File: src/rtl/csr_pulsegen.sv
// CSR-bus pulse-train generator: programmable high/low widths and pulse count,
// single registered pulse output, one-cycle completion irq and sticky DONE flag.
module csr_pulsegen #(
  parameter logic [3:0]  csr_addr  = 4'h2,
  parameter int unsigned cnt_width = 32
) (
  input  logic        sys_clk,
  input  logic        sys_rst_n,
  input  logic [13:0] csr_a,
  input  logic        csr_we,
  input  logic [31:0] csr_di,
  output logic [31:0] csr_do,
  output logic        irq,
  output logic        pulse_o
);

  typedef enum logic [1:0] {
    S_IDLE,
    S_HIGH,
    S_LOW
  } state_t;

  localparam logic [2:0] A_CTRL   = 3'd0;
  localparam logic [2:0] A_HIGH   = 3'd1;
  localparam logic [2:0] A_LOW    = 3'd2;
  localparam logic [2:0] A_COUNT  = 3'd3;
  localparam logic [2:0] A_REMAIN = 3'd4;
  localparam logic [2:0] A_DONE   = 3'd5;

  localparam logic [cnt_width-1:0] ONE = {{(cnt_width-1){1'b0}}, 1'b1};

  state_t               state_q, state_d;
  logic [cnt_width-1:0] cnt_q, cnt_d;
  logic [cnt_width-1:0] remain_q, remain_d;
  logic [cnt_width-1:0] high_q, low_q, count_q;
  logic [cnt_width-1:0] high_eff, low_eff;
  logic                 cont_q;
  logic                 done_q;
  logic                 irq_d;
  logic                 busy;
  logic                 sel;
  logic                 wr_ctrl, wr_high, wr_low, wr_count, wr_done;
  logic                 start_req, abort_req;
  logic [31:0]          rd_data;

  assign sel      = (csr_a[13:10] == csr_addr);
  assign wr_ctrl  = sel && csr_we && (csr_a[2:0] == A_CTRL);
  assign wr_high  = sel && csr_we && (csr_a[2:0] == A_HIGH);
  assign wr_low   = sel && csr_we && (csr_a[2:0] == A_LOW);
  assign wr_count = sel && csr_we && (csr_a[2:0] == A_COUNT);
  assign wr_done  = sel && csr_we && (csr_a[2:0] == A_DONE);

  assign abort_req = wr_ctrl && csr_di[2];
  assign start_req = wr_ctrl && csr_di[0] && !csr_di[2];

  assign high_eff = (high_q == '0) ? ONE : high_q;
  assign low_eff  = (low_q  == '0) ? ONE : low_q;
  assign busy     = (state_q != S_IDLE);

  // Phase counter holds cycles left in the current phase after this one,
  // so a width of w loads w-1 and the phase ends when it reads zero.
  always_comb begin
    state_d  = state_q;
    cnt_d    = cnt_q;
    remain_d = remain_q;
    irq_d    = 1'b0;
    case (state_q)
      S_IDLE: begin
        if (start_req && (csr_di[1] || (count_q != '0))) begin
          state_d  = S_HIGH;
          cnt_d    = high_eff - ONE;
          remain_d = count_q;
        end
      end
      S_HIGH: begin
        if (cnt_q != '0) begin
          cnt_d = cnt_q - ONE;
        end else if (cont_q) begin
          state_d = S_LOW;
          cnt_d   = low_eff - ONE;
        end else if (remain_q <= ONE) begin
          state_d  = S_IDLE;
          remain_d = '0;
          irq_d    = 1'b1;
        end else begin
          state_d  = S_LOW;
          remain_d = remain_q - ONE;
          cnt_d    = low_eff - ONE;
        end
      end
      S_LOW: begin
        if (cnt_q != '0) begin
          cnt_d = cnt_q - ONE;
        end else begin
          state_d = S_HIGH;
          cnt_d   = high_eff - ONE;
        end
      end
      default: begin
        state_d = S_IDLE;
      end
    endcase
    if (abort_req && busy) begin
      state_d  = S_IDLE;
      cnt_d    = '0;
      remain_d = '0;
      irq_d    = 1'b0;
    end
  end

  always_ff @(posedge sys_clk or negedge sys_rst_n) begin
    if (!sys_rst_n) begin
      state_q  <= S_IDLE;
      cnt_q    <= '0;
      remain_q <= '0;
      irq      <= 1'b0;
      pulse_o  <= 1'b0;
    end else begin
      state_q  <= state_d;
      cnt_q    <= cnt_d;
      remain_q <= remain_d;
      irq      <= irq_d;
      pulse_o  <= (state_d == S_HIGH);
    end
  end

  always_comb begin
    rd_data = '0;
    case (csr_a[2:0])
      A_CTRL:   rd_data = {30'd0, cont_q, busy};
      A_HIGH:   rd_data = 32'(high_q);
      A_LOW:    rd_data = 32'(low_q);
      A_COUNT:  rd_data = 32'(count_q);
      A_REMAIN: rd_data = 32'(remain_q);
      A_DONE:   rd_data = {31'd0, done_q};
      default:  rd_data = '0;
    endcase
  end

  always_ff @(posedge sys_clk or negedge sys_rst_n) begin
    if (!sys_rst_n) begin
      high_q  <= '0;
      low_q   <= '0;
      count_q <= '0;
      cont_q  <= 1'b0;
      done_q  <= 1'b0;
      csr_do  <= '0;
    end else begin
      if (wr_high)  high_q  <= csr_di[cnt_width-1:0];
      if (wr_low)   low_q   <= csr_di[cnt_width-1:0];
      if (wr_count) count_q <= csr_di[cnt_width-1:0];
      if (wr_ctrl)  cont_q  <= csr_di[1];
      // Completion in the same cycle as a DONE write leaves the flag set.
      if (irq_d)        done_q <= 1'b1;
      else if (wr_done) done_q <= 1'b0;
      csr_do <= sel ? rd_data : '0;
    end
  end

endmodule

File: config.mk
export PLATFORM = asap7
export DESIGN_NAME = csr_pulsegen
export DESIGN_NICKNAME = d
export VERILOG_FILES = /design/src/rtl/csr_pulsegen.sv
export SDC_FILE = /design/constraint.sdc
export NUM_CORES = 1
export LEC_CHECK = 0
export ABC_AREA = 1
export BUFFER_PORTS_ARGS = -buffer_cell BUFx2_ASAP7_75t_R
export CAP_MARGIN = 20
export CELL_PAD_IN_SITES_DETAIL_PLACEMENT = 1
export CELL_PAD_IN_SITES_GLOBAL_PLACEMENT = 2
export CORE_MARGIN = 2
export CORE_UTILIZATION = 40
export CORNER = BC
export CTS_CLUSTER_DIAMETER = 40
export CTS_CLUSTER_SIZE = 12
export DETAILED_ROUTE_END_ITERATION = 12
export PLACE_DENSITY = 0.8
export SETUP_SLACK_MARGIN = 50.0
export SYNTH_ARGS = -nofsm -noshare
export SYNTH_HDL_FRONTEND = slang
export SYNTH_SLANG_ARGS = --single-unit
File: constraint.sdc
# times in ps, capacitances in fF
create_clock -name sys_clk -period 356 [get_ports sys_clk]
set_input_delay 35.6 -clock sys_clk [delete_from_list [all_inputs] [get_ports sys_clk]]
set_output_delay 35.6 -clock sys_clk [all_outputs]
set_load 0.5 [all_outputs]
After elaboration in Yosys (flattened, before gate mapping)
Index checks and enable logic that the tools add are counted.
{"block": "op_classes", "n_eq_ne": 13, "addsub": 4, "muxes": 31, "order_cmp": 1, "reduce_logical": 25}
{"operator": "$mux W32", "n": 14}
{"operator": "$pmux W32 S6", "n": 1}
{"operator": "$sub A32 B1 Y32 const B", "n": 4}
{"operator": "$pmux W32 S3", "n": 1}
{"operator": "$logic_not A32 Y1", "n": 2}
{"operator": "$pmux W32 S2", "n": 1}
{"operator": "$reduce_bool A32 Y1", "n": 2}
{"operator": "$le A32 B1 Y1 const B", "n": 1}
{"operator": "$mux W2", "n": 6}
{"operator": "$logic_and A1 B1 Y1", "n": 11}
{"operator": "$ne A3 B3 Y1 const B", "n": 3}
{"operator": "$mux W1", "n": 7}
{"operator": "$eq A3 B2 Y1 const B", "n": 2}
{"operator": "$eq A3 B3 Y1 const B", "n": 2}
{"operator": "$pmux W2 S3", "n": 1}
{"operator": "$ne A5 B5 Y1 const B", "n": 1}
{"operator": "$eq A2 B1 Y1 const B", "n": 2}
{"operator": "$eq A4 B2 Y1 const B", "n": 1}
{"operator": "$reduce_and A4 Y1", "n": 1}
{"operator": "$reduce_bool A2 Y1", "n": 2}
{"operator": "$reduce_bool A4 Y1", "n": 1}
{"operator": "$eq A3 B1 Y1 const B", "n": 1}
{"operator": "$logic_not A3 Y1", "n": 1}
{"operator": "$reduce_and A3 Y1", "n": 1}
{"operator": "5 further kinds", "n": 5}
{"block": "totals", "reg_bits": 198, "output_inout_bits": 34}

Depth between registers and ports, before layout
Gate-level depths: netlist (run 1).
{"block": "logic_depth", "word_depth": 10, "mapped_depth": 15, "depth_no_buf": 14}

Least setup slack after synthesis (run 1)
No wires, ideal clock.
{"block": "synth_path", "kind": "register to register", "from": "register cnt_q[1]", "to": "register cnt_q[19]", "required_ps": 340.9, "slack_ps": 66.9, "setup_time_ps": 15.1, "t_arrival_ps": 274.0, "path_stages_with_launch": 15, "path_cell_list": "DFFASRHQNx1 -> NAND2x2 -> NOR2x2 -> NAND2x2 -> NOR2x2 -> NAND2x2 -> NOR2x2 -> NAND3x1 -> NOR2x1 -> NAND2x1 -> OAI21x1 -> NOR2x2 -> INVx3 -> BUFx6f -> OAI21x1"}
{"block": "synth_via", "elab_chain_cells": 4, "word_cells_on_any_way": 8, "cone_classes": "add/sub: 1; eq/ne: 1; mux: 4; reduce/logical: 2"}
{"item": "from (decl)", "line_no": "33", "text": "logic [cnt_width-1:0] cnt_q, cnt_d;"}
{"item": "from (signal assigned)", "line_no": "120", "text": "cnt_q <= cnt_d;"}
{"item": "$sub A32 B1 Y32 or $reduce_bool A32 Y1 (tied branches)"}
{"item": "$mux W32, on equally long branches", "line_no": "92, 76"}
{"item": "$pmux W32 S3", "line_no": "67", "text": "case (state_q)"}
{"item": "$mux W32", "line_no": "103", "text": "if (abort_req && busy) begin"}
Several ways; a longest one is shown, not always the timed one.
A chain may end at the register's enable or synchronous reset.

Worst setup path in the final report (run 1)
{"block": "layout_path", "from": "register cnt_q[20]", "to": "register cnt_q[12]"}
{"block": "layout_via", "elab_chain_cells": 4, "word_cells_on_any_way": 7, "cone_classes": "eq/ne: 1; mux: 4; reduce/logical: 2"}
{"item": "$reduce_bool A32 Y1 *", "line_no": "76, 92"}
{"item": "$mux W32, on equally long branches", "line_no": "92, 76"}
{"item": "$pmux W32 S3", "line_no": "67"}
{"item": "$mux W32", "line_no": "103"}
Every way passes the cells marked *; elsewhere a longest branch is shown, timed or not.

==> flow_metrics.tcl, run 1 <==
set metrics [dict create \
    outcome "finished clean" \
    synth_largest_area_cell "DFFASRHQNx1" \
    power_density_nw_per_um2 15700 \
    ctsLongestPathBuffers 2 \
    synth_area_um2 203 \
    core_um2 497 \
    drc 0 \
    cp-start-kind "register" \
    worst_pin_slew_ps 277 \
    yosysSeqAreaShare_pct 36.7 \
    max_freq_mhz 3330 \
    firstDrtPassIters 4 \
    slowest_stage "DFFASRHQNx1" \
    crit_path_max_incr_delay_ps 48 \
    cts-root-buf "BUFx8" \
    hold_viol_final 0 \
    syn_to_final_growth_pct 14.3 \
    wl_m3_um 2790 \
    fill_cells 3331 \
    syn_avg_cell_area_um2 0.130 \
    vias 15300 \
    ys_top_cells_by_area "DFFASRHQNx1 (37%), NAND2x1 (7.4%), OAI21x1 (6.5%), AO21x1 (6.5%), XOR2x2 (6.2%)" \
    synth_top_cell_area_share_pct 36.7 \
    cts_buffers 17 \
    crit_path_frequent_cell "NAND2x1" \
    antennaDiodeCount 0 \
    yosys.area_share.simple_pct 23.7 \
    htree_levels 4 \
    path_delay_family "simple AND/OR/NAND/NOR gates" \
    worstSkewPairLatency_ps 66 \
    drv_slew 0 \
    fin_area_um2 233 \
    final_common_cell "INVx1" \
    wl_m2_um 2290 \
    synth-seq-cells 197 \
    grt_pass1_vias 14000 \
    cts.sinks 197 \
    path_cells "NAND2x1 > NOR2x1 > NAND2x1 > NOR2x1 > NAND2x2 > NOR2x2 > NAND3x1 > NOR2x2 > NAND2x1 > OAI21x1 > NOR2x2 > BUFx6f > OAI21x1 > NAND2x1" \
    synth_fa_ha_area_share_pct 0 \
    top_layer_used "M5" \
    drtAntennaViolNets 0 \
    port_buffers 75 \
    start_util_pct 40.9 \
    synth_flop_cell "DFFASRHQNx1" \
    die_area_um2 705 \
    end_kind "register" \
    p_total_mw 3.65 \
    crit_type "reg -> reg" \
    m4WireLength_um 462 \
    period_needed_ps 301 \
    synth_xor_area_share_pct 6.39 \
    finalSetupViolCount 0 \
    syn_inst 1560 \
    routabilityCongestion 0.573 \
    io_pins 83 \
    grt_max_degree 95 \
    peakVddDrop_uv 4770 \
    hold_class "in -> async" \
    die_h_um 26.5 \
    synth-compound-area-share_pct 25.1 \
    final_net_count 1916 \
    drive_above_1_share_pct 20.1 \
    clock_skew_ps 8.70 \
    dr.first_iter.drc_count 249 \
    placed_area_um2 220 \
    grt_pass1_wl_um 8430 \
    wl_um 5690 \
    max_cap_violations 0 \
    wl_per_cell_um 2.78 \
    synth_comb_area_leader "compound AO/OA/AOI/OAI gates" \
    ys_types 33 \
    synth_warnings 1 \
    clkTransAtPathRegs_ps 12 \
    post-route-period-util_pct 84.5 \
    grt.total_usage_pct 9.77 \
    path_max_fanout 7 \
    async_flop_share_pct 100 \
    gr-total-overflow 0 \
    finalSetupTns_ps 0 \
    rows 82 \
    layout_common_cells "INVx1 (225), DFFASRHQNx1 (197), TIEHIx1 (197)" \
    crit_arrival_ps 347 \
    leakage_nw 128 \
    required_ps 402 \
    viasPerCell 7.49 \
    hpwl_um 4460 \
    crit_buf_inv 1 \
    tritoncts "built" \
    max-slew-margin-rel_pct 13.4 \
    rsz0062_at_grt "yes" \
    die_x_um 26.5 \
]
==> final timing paths <==
check / startpoint / slack, ps / cells after the start / end
worst min register to register: done_q / 42 / 1 / done_q
worst max register to register: cnt_q[20] / 55 / 14 / cnt_q[12]
worst max-delay path: cnt_q[20] / 55 / 14 / cnt_q[12]
min in group sys_clk: csr_di[2] / 6 / 3 / count_q[2]
worst min-delay path: sys_rst_n / 6 / 2 / count_q[29]
max in group asynchronous: sys_rst_n / 206 / 3 / low_q[1]
==> Yosys cell counts (4+ instances only) <==
master       instances
OAI22x1              5
NAND2x1            173
AOI22x1             81
OA21x2              23
BUFx2               66
AND4x1              24
XOR2x2              78
AO21x1             150
AND5x1               5
BUFx3               10
OR4x1                8
NOR2x1             111
NOR2x2               6
BUFx6f               4
OAI21x1            113
INVx1              228
DFFASRHQNx1        197
AOI21x1             77
AND3x1             114
NOR3x1               7
NAND3x1             19
AND2x2              32
OR2x2               11
==> logic make-up after synthesis <==
group,after synthesis
XOR/XNOR,81
buffers and inverters,310
flip-flops,197
other,1
AO/OA/AOI/OAI,455
AND/OR/NAND/NOR,516
==> per-layer routing <==
metal	up-vias	track usage [%]
M1	5569	-
M2	8876	23.2
M3	755	19.5
M4	114	2.93
M5	0	2.04
M6	0	0
M7	-	0
==> repair_timing <==
item | CTS | global route
gates cloned | 0 | 0
hold buffers | 34 | 2
endpoints found under the hold margin | 91 | 2
setup endpoints to repair | 32 | 63
gates resized for setup | 7 | 5
setup buffers | 11 | 9
pin swaps | 5 | 2
==> flip-flops by register name (all words and copies together), names as in the netlist <==
register,count
remain_q,32
low_q,32
cnt_q,32
high_q,32
state_q,2
done_q,1
irq,1
csr_do,32
cont_q,1
count_q,32
==> metrics by stage <==
step | utilization (%) | std cells | worst slack (ps) | hold WS (ps)
finish | 46.8 | 2044 | 55.4 | 5.81
global route | 46.8 | 2044 | 47.5 | 2.74
CTS | 46.5 | 2033 | 50.5 | 0.0941
detailed placement | 44.3 | 1956 | 22.7 | 40.9
global placement | 44.3 | 1956 | 25.3 | 40.5
floorplan | - | 1756 | 66.9 | 18.7
==> where the power goes <==
part	internal [mW]	switching, mW	total (mW)
sequential	0.843	0.213	1.06
clock	0.559	0.347	0.905
combinational	0.754	0.930	1.68
==> final cells by class <==
class | count | area (um^2) | area share, %
inverter | 230 | 10.2 | 4.38
clock inverter | 4 | 0.394 | 0.169
timing repair buffer | 172 | 14.2 | 6.09
clock buffer | 28 | 7.03 | 3.02
multi-input combinational | 1052 | 113 | 48.5
sequential | 197 | 74.7 | 32.1
tie | 197 | 8.62 | 3.71
tap | 164 | 4.78 | 2.06
Power figures use the tool's default switching activity.
==> run 2, diff against run 1 <==
--- a/config.mk
+++ b/config.mk
@@ -11,12 +11,12 @@
 export CELL_PAD_IN_SITES_DETAIL_PLACEMENT = 1
 export CELL_PAD_IN_SITES_GLOBAL_PLACEMENT = 2
 export CORE_MARGIN = 2
-export CORE_UTILIZATION = 40
+export CORE_UTILIZATION = 38
 export CORNER = BC
 export CTS_CLUSTER_DIAMETER = 40
 export CTS_CLUSTER_SIZE = 12
 export DETAILED_ROUTE_END_ITERATION = 12
-export PLACE_DENSITY = 0.8
+export PLACE_DENSITY = 0.79
 export SETUP_SLACK_MARGIN = 50.0
 export SYNTH_ARGS = -nofsm -noshare
 export SYNTH_HDL_FRONTEND = slang
==> constraint.sdc (replaced) <==
# times in ps, capacitances in fF
create_clock -name sys_clk -period 250 [get_ports sys_clk]
set_input_delay 25 -clock sys_clk [delete_from_list [all_inputs] [get_ports sys_clk]]
set_output_delay 25 -clock sys_clk [all_outputs]
set_load 0.5 [all_outputs]
==> run 2 against run 1 <==
Compared with the run above:
- the run now ends with setup timing unresolved
- maximum frequency grew 10%
- core utilization is 1.3 points higher
- clock power up 41%
- wire length increased by 6.4%
- register-to-register slack worse by 78 ps
- non-clock buffer count up 221
- total power grew 52%
- critical path depth fell by 2
- via count increased by 6.0%
- combinational power rose by 71%
- largest cell class unchanged
- largest power group unchanged
==> flow_metrics.tcl, run 2 (same netlist as run 1, synthesis figures left out) <==
set metrics [dict create \
    outcome "complete, but fails checks" \
    failed_checks "setup timing" \
    hold_depth 4 \
    drc 0 \
    leakage_nw 155 \
    post-place-ws_ps -22.7 \
    tritoncts "built" \
    wl_per_cell_um 2.66 \
    drv_slew 0 \
    drive_above_1_share_pct 28.8 \
    fill_cells 3602 \
    viasPerCell 7.14 \
    final_core_util_pct 48.0 \
    required_ps 299 \
    p_sw_share_pct 40.3 \
    crit_path_max_incr_delay_ps 45 \
    routabilityCongestion 0.576 \
    p_comb_share_pct 51.7 \
    path_cells "NAND2x1 > NOR2x1 > NAND2x1 > NOR2x1 > NAND2x2 > NOR2x2 > NAND3x1 > NOR2x1 > AO21x2 > BUFx12f > AO21x1 > OAI21x1" \
    crit_arrival_ps 321 \
    p_clk_share_pct 23.1 \
    hold_viol_final 0 \
    crit_type "reg -> reg" \
    path_delay_family "simple AND/OR/NAND/NOR gates" \
    die_h_um 27.1 \
    finalSetupViolCount 65 \
    final_net_count 2139 \
    power_density_nw_per_um2 21800 \
    vias 16200 \
    p_total_mw 5.55 \
    antennaDiodeCount 0 \
    worstSkewPairLatency_ps 66 \
    grt_pass1_wl_um 9040 \
    cp.depth 12 \
    core_um2 529 \
    post-route-period-util_pct 109 \
    multi_input_area_um2 113 \
    rsz0062_at_grt "yes" \
    grt_max_degree 59 \
    ctsLongestPathBuffers 2 \
    power_frac_seq_pct 25.2 \
    crit_buf_inv 1 \
    die_x_um 27.1 \
    critPathLaunch "cnt_q[15]" \
    cts.sinks 197 \
    worstRegToRegCells 12 \
    clkTransAtPathRegs_ps 12 \
    rr_endpoint "remain_q[10]" \
    rows 85 \
    end_kind "register" \
    regArea_um2 74.7 \
    hold_class "in -> reg" \
    reg2reg_slack_ps -22 \
    layout_common_cells "INVx1 (226), BUFx3 (208), DFFASRHQNx1 (197), TIEHIx1 (197), NAND2x1 (167)" \
    cp-start-kind "register" \
    syn_to_final_growth_pct 25.0 \
    cts-root-buf "BUFx8" \
    gr-total-overflow 0 \
    cts_buffers 17 \
    r2r-start "cnt_q[15]" \
    max_freq_mhz 3670 \
    io_pins 83 \
    slowest_stage "DFFASRHQNx1" \
    firstDrtPassIters 4 \
    critPathCapture "remain_q[10]" \
    intPower_mw 3.32 \
    worst_pin_slew_ps 102 \
    peakVddDrop_uv 6450 \
    wl_um 6050 \
    period_needed_ps 272 \
    grt.total_usage_pct 10.0 \
    drtAntennaViolNets 0 \
    final_common_cell "INVx1" \
    path_max_fanout 32 \
    start_util_pct 38.4 \
    dr.first_iter.drc_count 312 \
    p_sw_mw 2.24 \
    htree_levels 4 \
    hpwl_um 4800 \
    port_buffers 75 \
    die_area_um2 736 \
    crit_path_frequent_cell "NOR2x1" \
    fin_ws_ps -22.4 \
    clock_skew_ps 8.35 \
    grt_pass1_vias 15100 \
    max_cap_violations 0 \
    max-slew-margin-rel_pct 68.2 \
]
==> run 2: what timing repair did <==
action | CTS | global route
pin swaps | 20 | 10
resized for setup | 29 | 7
endpoints found under the setup margin | 68 | 68
endpoints found under the hold margin | 117 | 0
setup buffers | 6 | 9
cloned | 3 | 1
hold buffers | 66 | 0
==> run 2: stage by stage <==
stage	hold slack, ps	setup TNS, ps	cells	cell area, um^2
6_report	4.11	-1216	2273	254
3_5_place_dp	39.2	-1025	2156	239
3_3_place_gp	39.0	-800	2156	239
2_1_floorplan	8.10	-1493	1756	213
4_1_cts	0.385	-1071	2263	253
5_1_grt	0.249	-1805	2273	254
==> run 2: routing by layer <==
metal,track usage (%),wire [um]
M2,23.2,2340
M3,20.6,3040
M4,2.97,530
M5,1.94,134
M6,0,0
M7,0,1
==> run 2: how the worst min path moves through the flow <==
stage	endpoint	start	slack, ps
finish	high_q[17]	csr_di[17]	4
global route	low_q[19]	csr_di[19]	0.2
detailed placement	cnt_q[9]	sys_rst_n	39
CTS	low_q[19]	csr_di[19]	0.4
global placement	cnt_q[9]	sys_rst_n	39
floorplan	cnt_q[0]	sys_rst_n	8
==> run 2: final cells by class <==
type                    instances  share of cell area (%)
clock buffers                  24                    2.57
clock inverters                 8                   0.367
inverters                     230                    4.00
multi-input cells            1052                    44.5
flip-flops and latches        197                    29.4
well taps                     170                    1.95
tie cells                     197                    3.39
repair buffers                393                    13.8
repair inverters                2                   0.103
==> run 2: worst register-to-register path, delay by kind of cell, from the launching register on <==
kind / cells / stage delay, ps
flops: 1 / 45
buf+inv: 1 / 20
compound gates: 3 / 76
simple gates: 8 / 116
==> run 2: power groups by stage <==
stage | Sequential (mW) | Combinational (mW) | Clock (mW)
finish | 1.40 | 2.87 | 1.28
global route | 1.42 | 2.99 | 1.33
CTS | 1.40 | 2.85 | 1.29
detailed placement | 1.42 | 2.80 | 0
global placement | 1.42 | 2.78 | 0
floorplan | 1.48 | 2.05 | 0
==> run 3, diff against run 2 <==
==> constraint.sdc (replaced) <==
# times in ps, capacitances in fF
create_clock -name sys_clk -period 250 [get_ports sys_clk]
set_input_delay 12.5 -clock sys_clk [delete_from_list [all_inputs] [get_ports sys_clk]]
set_output_delay 12.5 -clock sys_clk [all_outputs]
set_load 0.5 [all_outputs]
==> run 3 against run 2 <==
Compared with the run above:
- the run still ends with setup timing unresolved
- critical path depth is 2 higher
- maximum frequency is 0.88% lower
- cell count is 2.2% higher
- global-route usage hardly changed
- sequential share of layout area is 0.34 points lower
- highest routed layer is now M5
==> flow_metrics.tcl, run 3 (same netlist as run 1, synthesis figures left out) <==
set metrics [dict create \
    grt_pass1_vias 15400 \
    fin_area_um2 257 \
    io_pins 83 \
    grt.total_usage_pct 10.1 \
    core_um2 529 \
    die_area_um2 736 \
    viasPerCell 7.21 \
    path_delay_family "simple AND/OR/NAND/NOR gates" \
    final_net_count 2188 \
    crit_path_max_incr_delay_ps 49 \
    final_cell_count_no_fill 2322 \
    crit_path_frequent_cell "NOR2x2" \
    rsz0062_at_grt "yes" \
    worst_pin_slew_ps 197 \
    dpl.cell_count 2138 \
    ctsLongestPathBuffers 2 \
    rows 85 \
    firstDrtPassIters 4 \
    drtAntennaViolNets 0 \
    wl_um 6140 \
    required_ps 297 \
    end_kind "register" \
    post-route-period-util_pct 110 \
    routabilityCongestion 0.571 \
    dr.first_iter.drc_count 272 \
    peakVddDrop_uv 6060 \
    crit_arrival_ps 322 \
    p_total_mw 5.56 \
    port_buffers 75 \
    path_max_fanout 7 \
    cp-start-kind "register" \
    drv_slew 0 \
    cts-root-buf "BUFx8" \
    leakage_nw 156 \
    htree_levels 4 \
    layout_common_cells "INVx1 (228), BUFx2 (203), DFFASRHQNx1 (197), TIEHIx1 (197), BUFx3 (196)" \
    drive_above_1_share_pct 30.2 \
    drc 0 \
    vias 16700 \
    gr-total-overflow 0 \
    max-slew-margin-rel_pct 38.6 \
    wl_per_cell_um 2.65 \
    power_density_nw_per_um2 21600 \
    grt_max_degree 95 \
    outcome "complete, but fails checks" \
    start_util_pct 38.4 \
    max_freq_mhz 3640 \
    die_h_um 27.1 \
    placed_area_um2 237 \
    period_needed_ps 275 \
    syn_to_final_growth_pct 26.5 \
    crit_buf_inv 1 \
    failed_checks "setup timing" \
    clkTransAtPathRegs_ps 12 \
    whs_ps 1.53 \
    hold_viol_final 0 \
    max_cap_violations 0 \
    fin_ws_ps -24.9 \
    clock_skew_ps 10.3 \
    slowest_stage "DFFASRHQNx1" \
    hold_class "in -> reg" \
    die_x_um 27.1 \
    crit_type "reg -> reg" \
    path_cells "NAND2x2 > NOR2x2 > NAND2x2 > NOR2x2 > NAND2x2 > NOR2x2 > NAND3x1 > NOR2x1 > NAND2x1 > OAI21x1 > NOR2x2 > BUFx6f > OAI21x1 > OAI21x1" \
    finalSetupTns_ps -1245 \
    hpwl_um 4790 \
    final_common_cell "INVx1" \
    grt_pass1_wl_um 9100 \
    antennaDiodeCount 0 \
    cts_buffers 17 \
    tritoncts "built" \
    finalSetupViolCount 65 \
    cts.sinks 197 \
    worstSkewPairLatency_ps 68 \
]
==> run 3: cell count changes in the layout (fill, tap and decap cells not counted), moves of 2 or more <==
| cell | change |
|---|---|
| BUFx2 | +62 |
| BUFx3 | -12 |
| BUFx6f | -3 |
| BUFx8 | -2 |
| INVx1 | +2 |
| INVx2 | -2 |
| INVx4 | +3 |
| NAND2x1 | +2 |
| NAND2x2 | -2 |
==> run 3: final timing paths <==
path	from	to	slack, ps	cells past startpoint
worst max register to register	cnt_q[1]	cnt_q[10]	-25	14
worst min-delay path	csr_di[0]	low_q[0]	2	5
worst min register to register	done_q	done_q	41	1
max in group asynchronous	sys_rst_n	low_q[23]	177	6
min in group asynchronous	sys_rst_n	count_q[10]	13	6
worst max-delay path	cnt_q[1]	cnt_q[10]	-25	14
==> run 3: per-layer routing <==
layer | global-route usage, % | routed length [um] | vias up
M6 | 0 | 0 | 0
M2 | 23.9 | 2430 | 9618
M5 | 2.25 | 147 | 0
M3 | 20.5 | 3090 | 886
M1 | - | - | 6114
M7 | 0 | 0 | -
M4 | 2.16 | 477 | 117
==> run 3: metrics by stage <==
| step | setup WS (ps) | utilization (%) |
|---|---|---|
| floorplan | -32.6 | - |
| global placement | -15.3 | 44.8 |
| detailed placement | -17.8 | 44.8 |
| CTS | -20.8 | 48.2 |
| global route | -35.0 | 48.6 |
| finish | -24.9 | 48.6 |
==> run 3: tightest hold or removal path, stage by stage <==
cell and delay, ps:
BUFx2 10, BUFx2 14, INVx1 14, NOR2x1 11, AO21x1 13
==> run 3: cell type report <==
| type | instances | area, um^2 |
|---|---|---|
| timing repair buffer | 440 | 38.2 |
| sequential | 197 | 74.7 |
| tap | 170 | 4.96 |
| fill | 3648 | 272 |
| tie | 197 | 8.62 |
| multi-input combinational | 1053 | 113 |
| clock buffer | 23 | 6.27 |
| timing repair inverter | 3 | 0.379 |
| inverter | 230 | 10.2 |
| clock inverter | 9 | 0.802 |
==> run 3: what timing repair did <==
action	in CTS	in global routing
setup buffers	5	13
gates cloned	3	4
endpoints found under the hold margin	165	0
hold buffers	127	0
gates resized for setup	19	20
endpoints found under the setup margin	68	95
pin swaps	23	34
==> run 3: power breakdown <==
part           switching [mW]  internal, mW  leakage, nW
combinational            1.53          1.37          129
clock                   0.518         0.735         6.82
sequential              0.204          1.20         21.0
